[config.mk]
export PLATFORM = ihp-sg13g2
export DESIGN_NAME = hazard_ctrl
export DESIGN_NICKNAME = d
export VERILOG_FILES = /design/src/rtl/hazard_ctrl.sv
export SDC_FILE = /design/constraint.sdc
export NUM_CORES = 1
export LEC_CHECK = 0
export ABC_AREA = 0
export BUFFER_PORTS_ARGS = -buffer_cell sg13g2_buf_4
export CAP_MARGIN = 25
export CORE_MARGIN = 22
export CORE_UTILIZATION = 47
export CTS_CLUSTER_DIAMETER = 30
export DETAILED_ROUTE_END_ITERATION = 8
export GPL_ROUTABILITY_DRIVEN = 0
export GPL_TIMING_DRIVEN = 1
export PLACE_DENSITY = 0.88
export SYNTH_ARGS = -nofsm -noshare
export SYNTH_HDL_FRONTEND = slang
export SYNTH_SLANG_ARGS = --single-unit
[constraint.sdc]
create_clock -name clk -period 1.85 [get_ports clk]
set_clock_uncertainty 0.1 [all_clocks]
set_input_delay 0.555 -clock clk [delete_from_list [all_inputs] [get_ports clk]]
set_output_delay 0.555 -clock clk [all_outputs]
set_load 0.1 [all_outputs]
[src/rtl/hazard_ctrl.sv]
// Pipeline hazard controller for the 5-stage RV32 core: load-use bubbles,
// taken-branch flushes, data-memory wait freeze with timeout, stall/flush counters.
module hazard_ctrl #(
    parameter int REGIDX      = 5,
    parameter int MEM_TIMEOUT = 16,
    parameter int CNT_W       = 16
) (
    input  logic              clk,
    input  logic              rst,
    input  logic [REGIDX-1:0] id_rs1,
    input  logic [REGIDX-1:0] id_rs2,
    input  logic              id_use_rs1,
    input  logic              id_use_rs2,
    input  logic [REGIDX-1:0] ex_rd,
    input  logic              ex_regwrite,
    input  logic              ex_memread,
    input  logic              ex_br_taken,
    input  logic              mem_req,
    input  logic              mem_ready,
    output logic              pc_en,
    output logic              ifid_en,
    output logic              ifid_flush,
    output logic              idex_en,
    output logic              idex_flush,
    output logic              exmem_en,
    output logic              mem_err,
    output logic [CNT_W-1:0]  stall_cnt,
    output logic [CNT_W-1:0]  flush_cnt
);

    localparam int WC_W = (MEM_TIMEOUT > 2) ? $clog2(MEM_TIMEOUT) : 1;
    localparam logic [WC_W-1:0] WC_LAST = WC_W'(MEM_TIMEOUT - 1);

    typedef enum logic [0:0] {
        RUN      = 1'b0,
        MEM_WAIT = 1'b1
    } state_t;

    state_t            state_r;
    state_t            state_nxt_s;
    logic [WC_W-1:0]   wait_cnt_r;
    logic [WC_W-1:0]   wait_nxt_s;
    logic              err_set_s;
    logic              mem_err_r;
    logic [CNT_W-1:0]  stall_cnt_r;
    logic [CNT_W-1:0]  flush_cnt_r;
    logic              lu_s;
    logic              frz_s;
    logic              pc_en_s;
    logic              ifid_en_s;
    logic              ifid_flush_s;
    logic              idex_en_s;
    logic              idex_flush_s;
    logic              exmem_en_s;

    // Hazard detection: load-use match and memory-wait freeze
    always_comb begin
        lu_s  = ex_memread && ex_regwrite && (ex_rd != {REGIDX{1'b0}}) &&
                ((id_use_rs1 && (id_rs1 == ex_rd)) || (id_use_rs2 && (id_rs2 == ex_rd)));
        frz_s = ((state_r == RUN) && mem_req && !mem_ready) ||
                ((state_r == MEM_WAIT) && !mem_ready && (wait_cnt_r < WC_LAST));
    end

    // Pipeline register controls; freeze holds pending branch/load-use until release
    always_comb begin
        pc_en_s      = 1'b0;
        ifid_en_s    = 1'b0;
        ifid_flush_s = 1'b0;
        idex_en_s    = 1'b0;
        idex_flush_s = 1'b0;
        exmem_en_s   = 1'b0;
        if (rst) begin
            pc_en_s = 1'b0;
        end else if (frz_s) begin
            pc_en_s = 1'b0;
        end else if (ex_br_taken) begin
            pc_en_s      = 1'b1;
            ifid_en_s    = 1'b1;
            ifid_flush_s = 1'b1;
            idex_en_s    = 1'b1;
            idex_flush_s = 1'b1;
            exmem_en_s   = 1'b1;
        end else if (lu_s) begin
            idex_en_s    = 1'b1;
            idex_flush_s = 1'b1;
            exmem_en_s   = 1'b1;
        end else begin
            pc_en_s    = 1'b1;
            ifid_en_s  = 1'b1;
            idex_en_s  = 1'b1;
            exmem_en_s = 1'b1;
        end
    end

    // Next-state logic for the memory-wait tracker, including timeout abort
    always_comb begin
        state_nxt_s = state_r;
        wait_nxt_s  = wait_cnt_r;
        err_set_s   = 1'b0;
        case (state_r)
            RUN: begin
                if (mem_req && !mem_ready) begin
                    state_nxt_s = MEM_WAIT;
                    wait_nxt_s  = {WC_W{1'b0}};
                end else begin
                    state_nxt_s = RUN;
                end
            end
            MEM_WAIT: begin
                if (mem_ready) begin
                    state_nxt_s = RUN;
                end else if (wait_cnt_r < WC_LAST) begin
                    wait_nxt_s = wait_cnt_r + WC_W'(1);
                end else begin
                    state_nxt_s = RUN;
                    err_set_s   = 1'b1;
                end
            end
            default: begin
                state_nxt_s = RUN;
                wait_nxt_s  = {WC_W{1'b0}};
            end
        endcase
    end

    // State, wait counter and sticky timeout flag
    always_ff @(posedge clk or posedge rst) begin
        if (rst) begin
            state_r    <= RUN;
            wait_cnt_r <= {WC_W{1'b0}};
            mem_err_r  <= 1'b0;
        end else begin
            state_r    <= state_nxt_s;
            wait_cnt_r <= wait_nxt_s;
            mem_err_r  <= mem_err_r | err_set_s;
        end
    end

    // Saturating stall and flush counters
    always_ff @(posedge clk or posedge rst) begin
        if (rst) begin
            stall_cnt_r <= {CNT_W{1'b0}};
            flush_cnt_r <= {CNT_W{1'b0}};
        end else begin
            if (!pc_en_s && (stall_cnt_r != {CNT_W{1'b1}})) begin
                stall_cnt_r <= stall_cnt_r + CNT_W'(1);
            end else begin
                stall_cnt_r <= stall_cnt_r;
            end
            if (ifid_flush_s && (flush_cnt_r != {CNT_W{1'b1}})) begin
                flush_cnt_r <= flush_cnt_r + CNT_W'(1);
            end else begin
                flush_cnt_r <= flush_cnt_r;
            end
        end
    end

    assign pc_en      = pc_en_s;
    assign ifid_en    = ifid_en_s;
    assign ifid_flush = ifid_flush_s;
    assign idex_en    = idex_en_s;
    assign idex_flush = idex_flush_s;
    assign exmem_en   = exmem_en_s;
    assign mem_err    = mem_err_r;
    assign stall_cnt  = stall_cnt_r;
    assign flush_cnt  = flush_cnt_r;

endmodule

[ihp-sg13g2_excerpts/config.mk]
# From ihp-sg13g2/config.mk (excerpt)
# The design's config.mk overrides what is set with ?=.
export DONT_USE_CELLS += \
sg13g2_lgcp_1 \
sg13g2_sighold \
sg13g2_slgcp_1 \
sg13g2_dfrbp_2
export MIN_ROUTING_LAYER    ?= Metal2
export MAX_ROUTING_LAYER    ?= Metal5
[ihp-sg13g2_excerpts/tech.lef]
# From ihp-sg13g2/lef/sg13g2_tech.lef (excerpt)
LAYER Metal1
  TYPE ROUTING ;
  DIRECTION HORIZONTAL ;
  PITCH 0.42 ;
  WIDTH 0.16 ;
END Metal1
LAYER Metal2
  TYPE ROUTING ;
  DIRECTION VERTICAL ;
  PITCH 0.48 ;
  WIDTH 0.20 ;
END Metal2
LAYER Metal3
  TYPE ROUTING ;
  DIRECTION HORIZONTAL ;
  PITCH 0.42 ;
  WIDTH 0.20 ;
END Metal3
LAYER Metal4
  TYPE ROUTING ;
  DIRECTION VERTICAL ;
  PITCH 0.48 ;
  WIDTH 0.20 ;
END Metal4
LAYER Metal5
  TYPE ROUTING ;
  DIRECTION HORIZONTAL ;
  PITCH 0.42 ;
  WIDTH 0.20 ;
END Metal5
# From ihp-sg13g2/lef/sg13g2_stdcell.lef (excerpt)
SITE CoreSite
  CLASS CORE ;
  SIZE 0.48 BY 3.78 ;
END CoreSite
[ihp-sg13g2_excerpts/setRC.tcl]
# From ihp-sg13g2/setRC.tcl (excerpt)
# kohm/um and pF/um, for estimates until the routed wires are extracted.
set_layer_rc -layer Metal2 -resistance 2.53519E-03 -capacitance 1.69121E-04
set_layer_rc -layer Metal3 -resistance 1.54329E-03 -capacitance 1.82832E-04
set_layer_rc -layer Metal4 -resistance 6.31424E-04 -capacitance 1.66454E-04
set_layer_rc -layer Metal5 -resistance 6.84051E-04 -capacitance 8.57431E-05
set_wire_rc -signal -resistance 2.07259E-03 -capacitance 1.73072E-04
set_wire_rc -clock -resistance 2.48603E-03 -capacitance 1.44812E-04
[ihp-sg13g2_excerpts/cells.lib]
/* An excerpt, not the whole library; the values are those that the flow read. Cells: for some kinds
   of gate, the type with the most instances after synthesis (run 1). Some cells of the worst setup
   path after layout (run 1) are included. Delay tables are given for some arcs of that path, cut to
   the rows and columns near its slews and loads. Where several tables fit an arc's edges, the
   slowest sets its delay; tables that set no delay on this path are left out. Other cells,
   attributes and tables are omitted. */
/* ihp-sg13g2/lib/sg13g2_stdcell_typ_1p20V_25C.lib */
library (sg13g2_stdcell_typ_1p20V_25C) {
  delay_model : table_lookup;
  capacitive_load_unit (1,pf);
  leakage_power_unit : "1pW";
  time_unit : "1ns";
  voltage_unit : "1V";
  nom_temperature : 25;
  nom_voltage : 1.2;
  operating_conditions (sg13g2_stdcell_typ_1p20V_25C) {
    process : 1;
    temperature : 25;
    voltage : 1.2;
  }
  lu_table_template (TIMING_DELAY_7x7ds1) {
    variable_1 : input_net_transition;
    variable_2 : total_output_net_capacitance;
  }
  cell (sg13g2_buf_4) {
    area : 14.5152;
    pin (X) {
      direction : "output";
      function : "A";
      timing () {
        related_pin : "A";
        timing_sense : positive_unate;
        timing_type : combinational;
        cell_fall (TIMING_DELAY_7x7ds1) {
          index_1 ("0.0186, 0.0966");
          index_2 ("0.001, 0.0936");
          values ( \
            "0.0624446, 0.126646", \
            "0.0998451, 0.165055" \
          );
        }
      }
    }
    pin (A) {
      direction : "input";
      capacitance : 0.00370215;
    }
  }
  cell (sg13g2_dfrbpq_1) {
    area : 48.9888;
    cell_leakage_power : 510.516;
    pin (Q) {
      direction : "output";
      function : "IQ";
    }
    pin (CLK) {
      direction : "input";
      capacitance : 0.00276968;
    }
    pin (D) {
      direction : "input";
      capacitance : 0.00141962;
    }
    pin (RESET_B) {
      direction : "input";
      capacitance : 0.00508666;
    }
    ff (IQ,IQN) {
      clear : "RESET_B'";
      clocked_on : "CLK";
      next_state : "D";
    }
  }
  cell (sg13g2_inv_4) {
    area : 10.8864;
    pin (Y) {
      direction : "output";
      function : "!(A)";
      timing () {
        related_pin : "A";
        timing_sense : negative_unate;
        timing_type : combinational;
        cell_rise (TIMING_DELAY_7x7ds1) {
          index_1 ("0.0186, 0.0966, 0.174");
          index_2 ("0.001, 0.0936");
          values ( \
            "0.01671, 0.0844096", \
            "0.031066, 0.126824", \
            "0.0379709, 0.16034" \
          );
        }
      }
    }
    pin (A) {
      direction : "input";
      capacitance : 0.0112211;
    }
  }
  cell (sg13g2_nand2_2) {
    area : 10.8864;
    pin (Y) {
      direction : "output";
      function : "!(A*B)";
      timing () {
        related_pin : "A";
        timing_sense : negative_unate;
        timing_type : combinational;
        cell_fall (TIMING_DELAY_7x7ds1) {
          index_1 ("0.0186, 0.0966, 0.174");
          index_2 ("0.001, 0.0468, 0.078");
          values ( \
            "0.027759, 0.128487, 0.194985", \
            "0.0486642, 0.169885, 0.237191", \
            "0.0604594, 0.205843, 0.277278" \
          );
        }
      }
    }
    pin (A) {
      direction : "input";
      capacitance : 0.00559162;
    }
    pin (B) {
      direction : "input";
      capacitance : 0.00571313;
    }
  }
  cell (sg13g2_nand4_1) {
    area : 10.8864;
    cell_leakage_power : 91.5718;
    pin (Y) {
      direction : "output";
      function : "!(A*B*C*D)";
    }
    pin (A) {
      direction : "input";
      capacitance : 0.00287103;
    }
    pin (B) {
      direction : "input";
      capacitance : 0.00301034;
    }
    pin (C) {
      direction : "input";
      capacitance : 0.00302907;
    }
    pin (D) {
      direction : "input";
      capacitance : 0.00299934;
    }
  }
  cell (sg13g2_nor4_1) {
    area : 10.8864;
    pin (Y) {
      direction : "output";
      function : "!(A+B+C+D)";
      timing () {
        related_pin : "C";
        timing_sense : negative_unate;
        timing_type : combinational;
        cell_rise (TIMING_DELAY_7x7ds1) {
          index_1 ("0.0186, 0.0966");
          index_2 ("0.001, 0.0234, 0.039");
          values ( \
            "0.0976314, 0.364548, 0.54786", \
            "0.121566, 0.390387, 0.574334" \
          );
        }
      }
    }
    pin (A) {
      direction : "input";
      capacitance : 0.00298675;
    }
    pin (B) {
      direction : "input";
      capacitance : 0.003003;
    }
    pin (C) {
      direction : "input";
      capacitance : 0.00297233;
    }
    pin (D) {
      direction : "input";
      capacitance : 0.00283259;
    }
  }
  cell (sg13g2_o21ai_1) {
    area : 9.072;
    pin (Y) {
      direction : "output";
      function : "!((A1+A2)*B1)";
      timing () {
        related_pin : "A2";
        timing_sense : negative_unate;
        timing_type : combinational;
        cell_rise (TIMING_DELAY_7x7ds1) {
          index_1 ("0.0186, 0.0966");
          index_2 ("0.001, 0.0234");
          values ( \
            "0.0584838, 0.216364", \
            "0.0878974, 0.251992" \
          );
        }
      }
    }
    pin (A1) {
      direction : "input";
      capacitance : 0.00337155;
    }
    pin (A2) {
      direction : "input";
      capacitance : 0.0033406;
    }
    pin (B1) {
      direction : "input";
      capacitance : 0.00320963;
    }
  }
  cell (sg13g2_xnor2_1) {
    area : 14.5152;
    cell_leakage_power : 194.767;
    pin (Y) {
      direction : "output";
      function : "!(A^B)";
    }
    pin (A) {
      direction : "input";
      capacitance : 0.00562179;
    }
    pin (B) {
      direction : "input";
      capacitance : 0.00508831;
    }
  }
  cell (sg13g2_xor2_1) {
    area : 14.5152;
    pin (X) {
      direction : "output";
      function : "(A^B)";
      timing () {
        related_pin : "A";
        timing_sense : positive_unate;
        timing_type : combinational;
        when : "!B";
        cell_fall (TIMING_DELAY_7x7ds1) {
          index_1 ("0.0186, 0.0966, 0.174");
          index_2 ("0.001, 0.0234");
          values ( \
            "0.0876569, 0.14919", \
            "0.116582, 0.179129", \
            "0.136023, 0.200303" \
          );
        }
      }
    }
    pin (A) {
      direction : "input";
      capacitance : 0.00574527;
    }
    pin (B) {
      direction : "input";
      capacitance : 0.00513561;
    }
  }
}
Yosys cells after proc, flatten, opt, wreduce, memory -nomap -nowiden

Index checks and enable logic that the tools add are counted.

Register bits: 38
Bits in latches: 0
Memory bits (writable): 0
Bits in read-only memories: 0
Input bits: 24
Output and inout bits: 39
Memories: 0

Add/sub/neg operators: 3
Multiply operators: 0
Divide/modulo/power cells: 0
Order comparisons: 1
Equality and inequality tests: 7
Shift-type cells: 0
Mux-type cells: 24
Bitwise operators: 2
Reductions and logical operators: 18

Operators by type and width:

| cell                                           | count |
|---|---|
| adder 16 x 1 -> 16 bit (second input constant) | 2 |
| != test 16 bit (second input constant)         | 2 |
| two-way mux 1 bit                              | 19 |
| logical AND 1 bit                              | 12 |
| two-way mux 4 bit                              | 3 |
| equality test 5 bit                            | 2 |
| case mux 4 bit (2 select lines)                | 1 |
| nonzero test 5 bit                             | 1 |
| adder 4 x 1 -> 4 bit (second input constant)   | 1 |
| < comparator 4 bit (second input constant)     | 1 |
| != test 2 x 1 -> 1 bit (second input constant) | 2 |
| AND reduction 3 bit                            | 1 |
| zero test 1 bit                                | 2 |
| logical OR 1 bit                               | 2 |
| != test 2 bit (second input constant)          | 1 |
| case mux 1 bit (2 select lines)                | 1 |
| NOT 1 bit                                      | 1 |
| bitwise OR 1 bit                               | 1 |

Longest topological paths before layout

Gate-level depths: netlist (run 1).

Depth after elaboration: 10
Depth in mapped cells: 8
Depth with buffers taken out: 7

Worst setup path after synthesis (run 1)

Ideal clock, no wire load.

Kind: input-to-output
Start point: input mem_req
End point: output pc_en
Arrival time: 2.209 ns
Required time: 1.195 ns
Slack: -1.014 ns
Stages on the path: 8
Path buffers: 3
Path through: inv_1 a221oi_1 nor2_2 o21ai_1 buf_8 buf_16 inv_1 buf_1

Cells in the longest elaborated chain, start to end: 5

RTL lines:

| element                        | line | RTL |
|---|---|---|
| from (decl)                    | 18   | `input logic mem_req,` |
| logical AND 1 bit (2 in a row) | 60   | `frz_s = ((state_r == RUN) && mem_req && !mem_ready) \|\|` |
| logical OR 1 bit               | 60   |  |
| two-way mux 1 bit (2 in a row) | n/a  |  |
| to (decl)                      | 20   | `output logic pc_en,` |

Every way passes these cells.

Worst setup path after layout (run 1)

Start point: input ex_rd[4]
End point: output idex_flush

Cells in the longest elaborated chain, start to end: 8
Elaborated cells between the ends (all ways): 12
Those cells by class: 2 x eq/ne; 4 x mux; 6 x reduce/logical

RTL lines:

| element             | line | RTL |
|---|---|---|
| from (decl)         | 14   | `input logic [REGIDX-1:0] ex_rd,` |
| equality test 5 bit | 59   | `((id_use_rs1 && (id_rs1 == ex_rd)) \|\| (id_use_rs2 && (id_rs2 == ex_rd)));` |
| logical AND 1 bit   | 59   |  |
| logical OR 1 bit    | 59   |  |
| logical AND 1 bit * | 58   | `lu_s = ex_memread && ex_regwrite && (ex_rd != {REGIDX{1'b0}}) &&` |
| two-way mux 1 bit * | 83   | `end else if (lu_s) begin` |
| two-way mux 1 bit * | 76   | `end else if (ex_br_taken) begin` |
| two-way mux 1 bit * | 74   | `end else if (frz_s) begin` |
| two-way mux 1 bit * | 72   | `if (rst) begin` |
| to (decl)           | 24   | `output logic idex_flush,` |

Every way passes the cells marked *; elsewhere a longest branch is shown, timed or not.

Use of the excerpt's cells after synthesis (run 1)

Instances and area:

| cell                          | count | area (um^2) |
|---|---|---|
| dfrbpq_1                      | 38    | 1861.6 |
| xnor2_1                       | 25    | 362.9 |
| nand4_1                       | 13    | 141.5 |
| xor2_1                        | 12    | 174.2 |
| o21ai_1                       | 9     | 81.6 |
| nor4_1                        | 2     | 21.8 |
| types not in the excerpt (27) | 85    | 847.3 |
| all cells                     | 184   | 3490.9 |

Slew, load and delay along the final worst setup path (run 1)

Extracted parasitics: loads include the wires, and delays are computed at the effective capacitance, not at the whole load.

Kind: input-to-output
Arrival at the input port: 0.5550 ns

Arc by arc:

| cell    | timing arc | transitions  | wire delay to the input (ns) | input transition (ns) | load capacitance (pF) | arc delay (ns) | arrival at the output (ns) |
|---|---|---|---|---|---|---|---|
| buf_4   | A to X     | fall to fall | 0.0001                       | 0.0001                | 0.0209                | 0.0673         | 0.6223 |
| xor2_1  | A to X     | fall to fall | 0.0002                       | 0.0293                | 0.0082                | 0.1114         | 0.7340 |
| nor4_1  | C to Y     | fall to rise | 0.0001                       | 0.0663                | 0.0065                | 0.1780         | 0.9121 |
| a22oi_1 | B1 to Y    | rise to fall | 0.0001                       | 0.1668                | 0.0092                | 0.1226         | 1.0348 |
| buf_1   | A to X     | fall to fall | 0.0001                       | 0.0941                | 0.0070                | 0.0995         | 1.1344 |
| o21ai_1 | A2 to Y    | fall to rise | 0.0001                       | 0.0327                | 0.0062                | 0.1007         | 1.2352 |
| nand2_2 | A to Y     | rise to fall | 0.0000                       | 0.0957                | 0.0120                | 0.0773         | 1.3126 |
| inv_4   | A to Y     | fall to rise | 0.0001                       | 0.0580                | 0.0197                | 0.0404         | 1.3531 |
| buf_16  | A to X     | rise to rise | 0.0002                       | 0.0331                | 0.1064                | 0.0828         | 1.4361 |

Arrival time: 1.4383 ns
Required time: 1.1950 ns
Slack: -0.2433 ns

==> qor.yml, run 1 <==
critical_path:
  cp-start-kind: "input port"
  rr_startpoint: "wait_cnt_r[0]"
  path_cells: "buf_4 > xor2_1 > nor4_1 > a22oi_1 > buf_1 > o21ai_1 > nand2_2 > inv_4 > buf_16"
  r2r-end: "flush_cnt[3]"
  worstPathArrival_ns: 1.44
  critPathMaxStageDelay_ns: 0.18
  slowest_stage: "nor4_1"
  critPathKind: "in -> out"
  cp_num_buf_inv: 4
  critical-path-top-delay-family: "buffers and inverters"
  required_ns: 1.19
  r2r_cells: 11
  worstSetupEndpointType: "output port"
  crit_path_max_fanout: 3
  r2r_setup_slack_ns: 0.17
pwr:
  power_density_nw_per_um2: 522.6
  p_int_mw: 1.759
  p_seq_share_pct: 54.3
  total_leakage_power_nw: 181.9
  peakVddDrop_v: 0.005935
  power.share.switching_pct: 32.22
  switching_power_uw: 836.5
  p_clk_share_pct: 13.5
  p_comb_share_pct: 32.1
global_routing:
  grt_max_degree: 9
  grt_pass1_vias: 1626
  antenna_found_initial: 0
  gr-usage-metal4_pct: 0
  grtUsageTotal_pct: 5.953
  use_metal3_pct: 8.815
  grt_busiest_layer: "Metal2"
  grt_pass1_wl_mm: 11.12
  grt-ovfl-total: 0
  use_metal2_pct: 15.88
clocking:
  cts_made_buffers: 9
  cts_buffer_depth: 2
  cts.htree.levels: 3
  path_clk_slew_ns: 0.04
  cts-root-buf: "buf_4"
  tritoncts: "built"
  clock_latency_ns: 0.22
  cts.sink_count: 38
timing:
  finalMaxSlewViolations: 0
  min_period_over_period_pct: 113.2
  rsz0062_at_grt: "true"
  hold-worst-slack_ns: 0.1924
  drv_fanout: 0
  tightest_slew_ns: 0.2132
  max_freq_ghz: 0.4777
  fin_ws_ns: -0.2433
  finalSetupViolations: 4
  period_needed_ns: 2.093
  fin_tns_setup_ns: -0.7110
  max_slew_margin_pct: 91.50
  hold_viol: 0
logic_synthesis:
  yosysWarnings: 1
  ys_types: 33
  syn_inst: 184
  synth_seq_cells: 38
  syn-cell-area_um2: 3491
  syn_avg_cell_area_um2: 18.97
  synth_seq_area_share_pct: 53.33
  syn-num-nets: 208
floorplan:
  dieArea_um2: 16950
  num_rows: 22
  die_w_um: 130.2
  tap_cells: 0
  pin_count: 63
  initial_core_util_pct: 48.86
  core-area_um2: 7145
  die-height_um: 130.2
finish:
  seq_area_um2: 1863
  drive_above_1_share_pct: 32.85
  nets: 301
  fillers: 327
  multiInputGateArea_um2: 1501
  antennaDiodeCount: 0
  final_area_um2: 4968
  final_core_util_pct: 69.53
  flow.area_growth_from_synthesis_pct: 42.31
min_path:
  min_path_cells: 1
  min_path_type: "reg -> reg"
  min_from: "mem_err"
  holdPathEnd: "mem_err"
detailed_routing:
  drt-total-wl_mm: 7.120
  firstDrtPassIters: 4
  drt_iter0_markers: 82
  drtAntennaViolNets: 0
  drt-vias-per-instance: 5.491
  drc: 0
  vias: 1521
  post_drt_wl_per_cell_um: 25.70
placement:
  io_buffers: 62
  dpl.hpwl_mm: 5.659
  postPlaceCellArea_um2: 4520
run_status:
  violations: "setup timing"
  status: "complete, but fails checks"
run:
  max-cap-violations: 0
power by group through the flow:
stage / combinational [mW] / clock [mW] / sequential (mW)
2_1_floorplan: 0.181 / 0 / 1.81
3_3_place_gp: 0.795 / 0 / 1.42
5_1_grt: 0.870 / 0.401 / 1.43
4_1_cts: 0.835 / 0.365 / 1.41
3_5_place_dp: 0.804 / 0 / 1.42
6_report: 0.835 / 0.352 / 1.41
worst max-delay path by stage:
stage               slack (ns)          to  depth (start not counted)      start
floorplan                -0.39       pc_en                          8    mem_req
global placement         -0.27     ifid_en                          8   ex_rd[1]
detailed placement       -0.29     ifid_en                          8   ex_rd[1]
CTS                      -0.20     ifid_en                          8  id_rs2[3]
global route             -0.29  idex_flush                          9   ex_rd[1]
finish                   -0.24  idex_flush                          9   ex_rd[4]
kinds of logic (layout without fill, tap and decap cells):
logic type / count (synthesis) / after routing / synth area share [%]
DFF: 38 / 38 / 53.33
and+or+nand+nor: 76 / 76 / 21.31
xor gates and xnor gates: 37 / 37 / 15.38
AOI/OAI and AO/OA: 18 / 18 / 5.352
buffers and inverters: 14 / 107 / 4.106
muxes: 1 / 1 / 0.5198
registers in the layout, indices dropped and copies added (netlist names):
name / count
state_r: 1
flush_cnt: 16
mem_err: 1
wait_cnt_r: 4
stall_cnt: 16
layer usage:
layer / vias to the layer above / routed length [µm]
Metal2: 645 / 3952
Metal4: 0 / 100
Metal1: 851 / -
Metal3: 25 / 3067
Metal5: - / 0
stage by stage:
stage	setup slack (ns)	total power [mW]	instances
after floorplan	-0.3869	1.987	184
after global placement	-0.2742	2.211	262
after detailed placement	-0.2879	2.228	262
after CTS	-0.2002	2.612	274
after global routing	-0.2889	2.697	277
final	-0.2433	2.596	277
final cells by class:
| class | instances | area share, % |
|---|---|---|
| clock buffer | 9 | 2.630 |
| inverter | 9 | 2.045 |
| timing repair buffer | 87 | 27.39 |
| multi-input combinational | 132 | 30.20 |
| sequential | 38 | 37.51 |
| clock inverter | 2 | 0.2191 |
layout by cell type, fill, tap and decap left out, types with 4 or more instances in the layout:
| cell type | count |
|---|---|
| buf_8 | 8 |
| inv_1 | 7 |
| nand2_1 | 8 |
| nand2b_1 | 7 |
| xor2_1 | 12 |
| nor2_1 | 7 |
| buf_16 | 6 |
| and2_1 | 8 |
| o21ai_1 | 9 |
| buf_1 | 19 |
| nand4_1 | 13 |
| dfrbpq_1 | 37 |
| nand3_1 | 13 |
| buf_2 | 4 |
| xnor2_1 | 25 |
| buf_4 | 59 |
cells in the mapped netlist, drive strengths merged:
library cell / n / area [µm²]
inv: 9 / 50.80
nand3: 13 / 117.9
mux2: 1 / 18.14
nor2b: 2 / 18.14
dfrbpq: 38 / 1862
nand3b: 1 / 12.70
nor4: 2 / 21.77
a21o: 3 / 38.10
and4: 2 / 29.03
nand2b: 7 / 63.50
a221oi: 1 / 14.52
nor3: 2 / 25.40
or3: 1 / 12.70
nor2: 9 / 72.58
buf: 5 / 92.53
xnor2: 25 / 362.9
and2: 8 / 72.58
and3: 6 / 76.20
nand2: 9 / 65.32
nand4: 13 / 141.5
xor2: 12 / 174.2
or4: 1 / 14.52
a21oi: 4 / 41.73
o21ai: 9 / 81.65
a22oi: 1 / 10.85
repair_timing:
item,4_1_cts,5_1_grt
hold buffers,0,0
endpoints found under the setup margin,10,18
endpoints found under the hold margin,0,0
resized for setup,18,8
pin swaps,9,7
setup buffers,1,3
(Power assumes the default switching activity.)
==> run 2: changes to the inputs <==
--- a/config.mk
+++ b/config.mk
@@ -9,12 +9,12 @@
 export BUFFER_PORTS_ARGS = -buffer_cell sg13g2_buf_4
 export CAP_MARGIN = 25
 export CORE_MARGIN = 22
-export CORE_UTILIZATION = 47
+export CORE_UTILIZATION = 50
 export CTS_CLUSTER_DIAMETER = 30
 export DETAILED_ROUTE_END_ITERATION = 8
 export GPL_ROUTABILITY_DRIVEN = 0
 export GPL_TIMING_DRIVEN = 1
-export PLACE_DENSITY = 0.88
+export PLACE_DENSITY = 0.89
 export SYNTH_ARGS = -nofsm -noshare
 export SYNTH_HDL_FRONTEND = slang
 export SYNTH_SLANG_ARGS = --single-unit
==> constraint.sdc (replaced) <==
create_clock -name clk -period 2.47 [get_ports clk]
set_clock_uncertainty 0.1 [all_clocks]
set_input_delay 0.741 -clock clk [delete_from_list [all_inputs] [get_ports clk]]
set_output_delay 0.741 -clock clk [all_outputs]
set_load 0.005 [all_outputs]
==> qor.yml, run 2 (synthesized netlist as in run 1, its figures left out) <==
run_status:
  status: "complete, no violations"
timing:
  drv_fanout: 0
  fin_tns_setup_ns: 0
  period_needed_ns: 2.342
  rsz0062_at_grt: "false"
  fin_ws_ns: 0.1283
  max_slew_margin_pct: 90.98
  finalMaxSlewViolations: 0
  hold_viol: 0
  max_freq_ghz: 0.4270
  min_period_over_period_pct: 94.81
  finalSetupViolations: 0
  tightest_slew_ns: 0.2263
detailed_routing:
  wl_metal3_mm: 3.028
  vias: 1489
  post_drt_wl_per_cell_um: 25.32
  drt-vias-per-instance: 5.683
  drt-total-wl_mm: 6.633
  firstDrtPassIters: 4
  drtAntennaViolNets: 0
  wl_metal2_mm: 3.505
  drc: 0
  wl_metal4_um: 100
  drt_iter0_markers: 46
floorplan:
  pin_count: 63
  core-area_um2: 6592
  dieArea_um2: 16270
  num_rows: 21
  tap_cells: 0
  die-height_um: 127.6
  die_w_um: 127.6
  initial_core_util_pct: 52.96
global_routing:
  grt_pass1_wl_mm: 10.20
  grt_max_degree: 9
  grt-ovfl-total: 0
  grt_pass1_vias: 1539
  grtUsageTotal_pct: 5.763
  antenna_found_initial: 0
finish:
  final_common_cell: "buf_4"
  nets: 286
  final_cell_mix: "71 x buf_4, 38 x dfrbpq_1, 25 x xnor2_1, 13 x nand4_1, 13 x nand3_1"
  antennaDiodeCount: 0
  fillers: 292
  flow.area_growth_from_synthesis_pct: 29.26
  drive_above_1_share_pct: 30.15
  final_area_um2: 4512
critical_path:
  r2r_setup_slack_ns: 0.77
  startpoint: "ex_rd[1]"
  path_cells: "buf_4 > xor2_1 > nor4_1 > a22oi_1 > o21ai_1 > inv_1 > buf_4"
  cp-endpoint: "ifid_en"
  critical-path-top-delay-family: "compound AO/OA/AOI/OAI gates"
  r2r_cells: 9
  cp_num_buf_inv: 3
  crit_cells: 7
  crit_path_max_fanout: 3
  required_ns: 1.63
  worstSetupEndpointType: "output port"
  critPathMaxStageDelay_ns: 0.16
  slowest_stage: "nor4_1"
  rr_startpoint: "wait_cnt_r[0]"
  critPathKind: "in -> out"
  cp-start-kind: "input port"
  cpMostUsedCell: "buf_4"
  r2r-end: "stall_cnt[8]"
  worstPathArrival_ns: 1.50
clocking:
  path_clk_slew_ns: 0.04
  post_cts_resized: 0
  tritoncts: "built"
  cts.sink_count: 38
  cts_setup_buffers: 0
  clock_latency_ns: 0.21
  ctsHoldBuffers: 0
  cts.htree.levels: 3
  cts_made_buffers: 9
  cts-root-buf: "buf_4"
  cts_buffer_depth: 2
min_path:
  min_from: "mem_err"
  min_path_type: "reg -> reg"
pwr:
  power_density_nw_per_um2: 349.4
  peakVddDrop_v: 0.002233
  total_power_mw: 1.576
  total_leakage_power_nw: 166.8
placement:
  postPlaceCellArea_um2: 4371
  place_worst_setup_slack_ns: 0.1046
  dpl.hpwl_mm: 5.471
  io_buffers: 62
run:
  max-cap-violations: 0
-- run 2: changes by cell type in the layout (fill, tap and decap cells not counted), moves of 2 or more --
cell | before | now
buf_1 | 19 | 10
inv_4 | 2 | 0
buf_16 | 6 | 0
inv_1 | 7 | 10
buf_4 | 59 | 71
buf_2 | 4 | 0
buf_8 | 8 | 0
-- run 2: routing by layer --
| layer | part of all wire [%] | vias up | track usage [%] |
|---|---|---|---|
| Metal1 | - | 821 | - |
| Metal5 | 0 | - | 0 |
| Metal4 | 1.5 | 0 | 0 |
| Metal3 | 46 | 21 | 9.212 |
| Metal2 | 53 | 647 | 14.49 |
-- run 2: layout make-up --
| type | instances | area (µm²) | area share [%] |
|---|---|---|---|
| flip-flops and latches | 38 | 1862 | 41.25 |
| multi-input cells | 132 | 1486 | 32.93 |
| clock inverters | 2 | 10.89 | 0.2413 |
| repair buffers | 72 | 972.5 | 21.55 |
| clock buffers | 9 | 130.6 | 2.895 |
| inverters | 9 | 50.80 | 1.126 |
-- run 2: through the flow --
stage,instances,hold slack (ns),utilization [%]
6_report,262,0.1917,68.46
5_1_grt,262,0.2015,68.46
4_1_cts,262,0.1924,68.46
3_5_place_dp,251,0.1819,66.31
3_3_place_gp,251,0.1786,66.31
2_1_floorplan,184,0.1722,-
-- run 2: how the worst min path moves through the flow --
| stage | cells after the start | endpoint | slack, ns |
|---|---|---|---|
| 3_3_place_gp | 1 | mem_err | 0.18 |
| 4_1_cts | 1 | mem_err | 0.19 |
| 5_1_grt | 1 | mem_err | 0.20 |
| 2_1_floorplan | 1 | flush_cnt[13] | 0.17 |
| 3_5_place_dp | 1 | mem_err | 0.18 |
| 6_report | 1 | mem_err | 0.19 |
-- run 2: worst register-to-register path, stage delays in order, from the launching register on --
cell,delay [ns]
dfrbpq_1,0.22
and2_1,0.11
a221oi_1,0.22
nor2_2,0.11
o21ai_1,0.07
buf_1,0.14
buf_1,0.15
buf_1,0.18
nand4_1,0.15
xnor2_1,0.12
-- run 2: report_power, final --
part           switching, mW  internal [mW]  total [mW]
Clock                  0.125          0.136       0.260
Sequential            0.0822          0.978        1.06
Combinational         0.0881          0.168       0.256
Total                  0.295           1.28        1.58
==> run 3: changes to the inputs <==
--- a/config.mk
+++ b/config.mk
@@ -5,7 +5,7 @@
 export SDC_FILE = /design/constraint.sdc
 export NUM_CORES = 1
 export LEC_CHECK = 0
-export ABC_AREA = 0
+export ABC_AREA = 1
 export BUFFER_PORTS_ARGS = -buffer_cell sg13g2_buf_4
 export CAP_MARGIN = 25
 export CORE_MARGIN = 22
@@ -14,7 +14,7 @@
 export DETAILED_ROUTE_END_ITERATION = 8
 export GPL_ROUTABILITY_DRIVEN = 0
 export GPL_TIMING_DRIVEN = 1
-export PLACE_DENSITY = 0.89
+export PLACE_DENSITY = 0.88
 export SYNTH_ARGS = -nofsm -noshare
 export SYNTH_HDL_FRONTEND = slang
 export SYNTH_SLANG_ARGS = --single-unit
==> qor.yml, run 3 <==
run_status:
  status: "complete, no violations"
clocking:
  ctsHoldBuffers: 0
  cts_made_buffers: 9
  post_cts_resized: 0
  tritoncts: "built"
  cts-root-buf: "buf_4"
  cts_setup_buffers: 0
  cts.htree.levels: 3
  clock_latency_ns: 0.22
  cts_buffer_depth: 2
  path_clk_slew_ns: 0.04
  cts.sink_count: 38
floorplan:
  core-area_um2: 7637
  die_w_um: 132.0
  initial_core_util_pct: 50.72
  num_rows: 23
  die-height_um: 132.0
  pin_count: 63
  tap_cells: 0
  dieArea_um2: 17430
placement:
  io_buffers: 62
  dpl.hpwl_mm: 6.458
detailed_routing:
  drt-total-wl_mm: 7.735
  drc: 0
  drtAntennaViolNets: 0
  drt_iter0_markers: 137
  drt-vias-per-instance: 5.509
  firstDrtPassIters: 4
  post_drt_wl_per_cell_um: 22.36
  vias: 1906
finish:
  final_core_util_pct: 65.19
  fillers: 382
  final_common_cell: "buf_4"
  final_cell_mix: "71 x buf_4, 55 x nand2_1, 38 x dfrbpq_1, 29 x inv_1, 20 x nand3_1"
  multiInputGateArea_um2: 1784
  flow.area_growth_from_synthesis_pct: 28.52
  antennaDiodeCount: 0
  seq_area_um2: 1862
  nets: 370
  drive_above_1_share_pct: 26.01
logic_synthesis:
  synth_most_common_cell: "nand2_1"
  yosysWarnings: 1
  synth_seq_area_share_pct: 48.06
  ys_types: 27
  yosys-top-cells-area: "dfrbpq_1 48%, nand2_1 10%, xnor2_1 4.9%"
  syn-num-nets: 285
  ys.flop_type: "dfrbpq_1"
  synth_top_area_share_pct: 48.06
  syn_avg_cell_area_um2: 14.84
  syn_inst: 261
  syn-cell-area_um2: 3874
  netlist_top_cells_count: "55 x nand2_1, 38 x dfrbpq_1, 28 x inv_1"
  synth_seq_cells: 38
  yosysTopAreaCell: "dfrbpq_1"
timing:
  finalMaxSlewViolations: 0
  tightest_slew_ns: 0.2406
  min_period_over_period_pct: 96.54
  fin_tns_setup_ns: 0
  rsz0062_at_grt: "false"
  max_slew_margin_pct: 90.41
  hold_viol: 0
  drv_fanout: 0
  max_freq_ghz: 0.4194
  period_needed_ns: 2.384
  finalSetupViolations: 0
pwr:
  total_leakage_power_nw: 199.9
  peakVddDrop_v: 0.003542
  total_power_mw: 1.597
  power_density_nw_per_um2: 320.8
global_routing:
  grt_pass1_vias: 1927
  grt_pass1_wl_mm: 12.18
  grt-ovfl-total: 0
  grtUsageTotal_pct: 6.321
  antenna_found_initial: 0
  grt_max_degree: 9
critical_path:
  critPathKind: "in -> out"
  worstSetupEndpointType: "output port"
  worstPathArrival_ns: 1.54
  required_ns: 1.63
  crit_path_max_fanout: 4
  cp-start-kind: "input port"
run:
  max-cap-violations: 0
min_path:
  min_path_type: "reg -> reg"
==> run 3: cell types whose count changed after synthesis, sizes merged, moves of 6 or more <==
cell and change:
inv +19, nor2 +12, o21ai +9, nand3 +7, nor2b +8, and2 -6, nor3 +8, nand4 -8
xnor2 -12, nand2 +53
==> run 3: critical path: stages <==
cell and delay (ns):
buf_4 0.06, inv_1 0.06, nor2_1 0.05, nor4_2 0.14, nand4_1 0.12, nand2_1 0.05
nand2b_1 0.09, a21oi_2 0.09, inv_2 0.05, buf_4 0.08
==> run 3: cell type report <==
type	count	area share [%]
multi-input cells	188	35.82
inverters	28	3.098
flip-flops and latches	38	37.39
repair buffers	81	20.85
clock buffers	9	2.624
clock inverters	2	0.2187
==> run 3: power breakdown <==
part,switching (mW),internal [mW]
clock,0.133,0.136
combinational,0.131,0.168
sequential,0.0658,0.963
==> run 3: kinds of logic after synthesis <==
group | synth area share (%)
simple gates | 30.87
flops | 48.06
buf+inv | 6.323
compound gates | 6.883
xor+xnor | 7.869
==> run 3: through the flow <==
| stage | cells | hold slack (ns) | setup slack [ns] | instance area [µm²] |
|---|---|---|---|---|
| 6_report | 346 | 0.1844 | 0.08554 | 4979 |
| 5_1_grt | 346 | 0.2020 | 0.01261 | 4979 |
| 4_1_cts | 346 | 0.1893 | 0.03094 | 4961 |
| 3_5_place_dp | 335 | 0.1783 | 0.03769 | 4819 |
| 3_3_place_gp | 335 | 0.1765 | 0.08236 | 4819 |
| 2_1_floorplan | 261 | 0.1709 | 0.1489 | 3874 |
==> run 3: metal layers <==
layer   track usage [%]  wire [µm]
Metal5                0          0
Metal3            9.711       3318
Metal2            16.42       4281
Metal4                0        134
==> run 3: final timing paths <==
path	startpoint	slack (ns)	end	cells past startpoint
max	ex_rd[0]	0.09	ifid_en	10
min	mem_err	0.18	mem_err	1
max reg2reg	flush_cnt[0]	0.39	flush_cnt[7]	12
min reg2reg	mem_err	0.18	mem_err	1
max in group asynchronous	rst	1.10	wait_cnt_r[0]	4
min in group asynchronous	rst	0.84	stall_cnt[13]	3
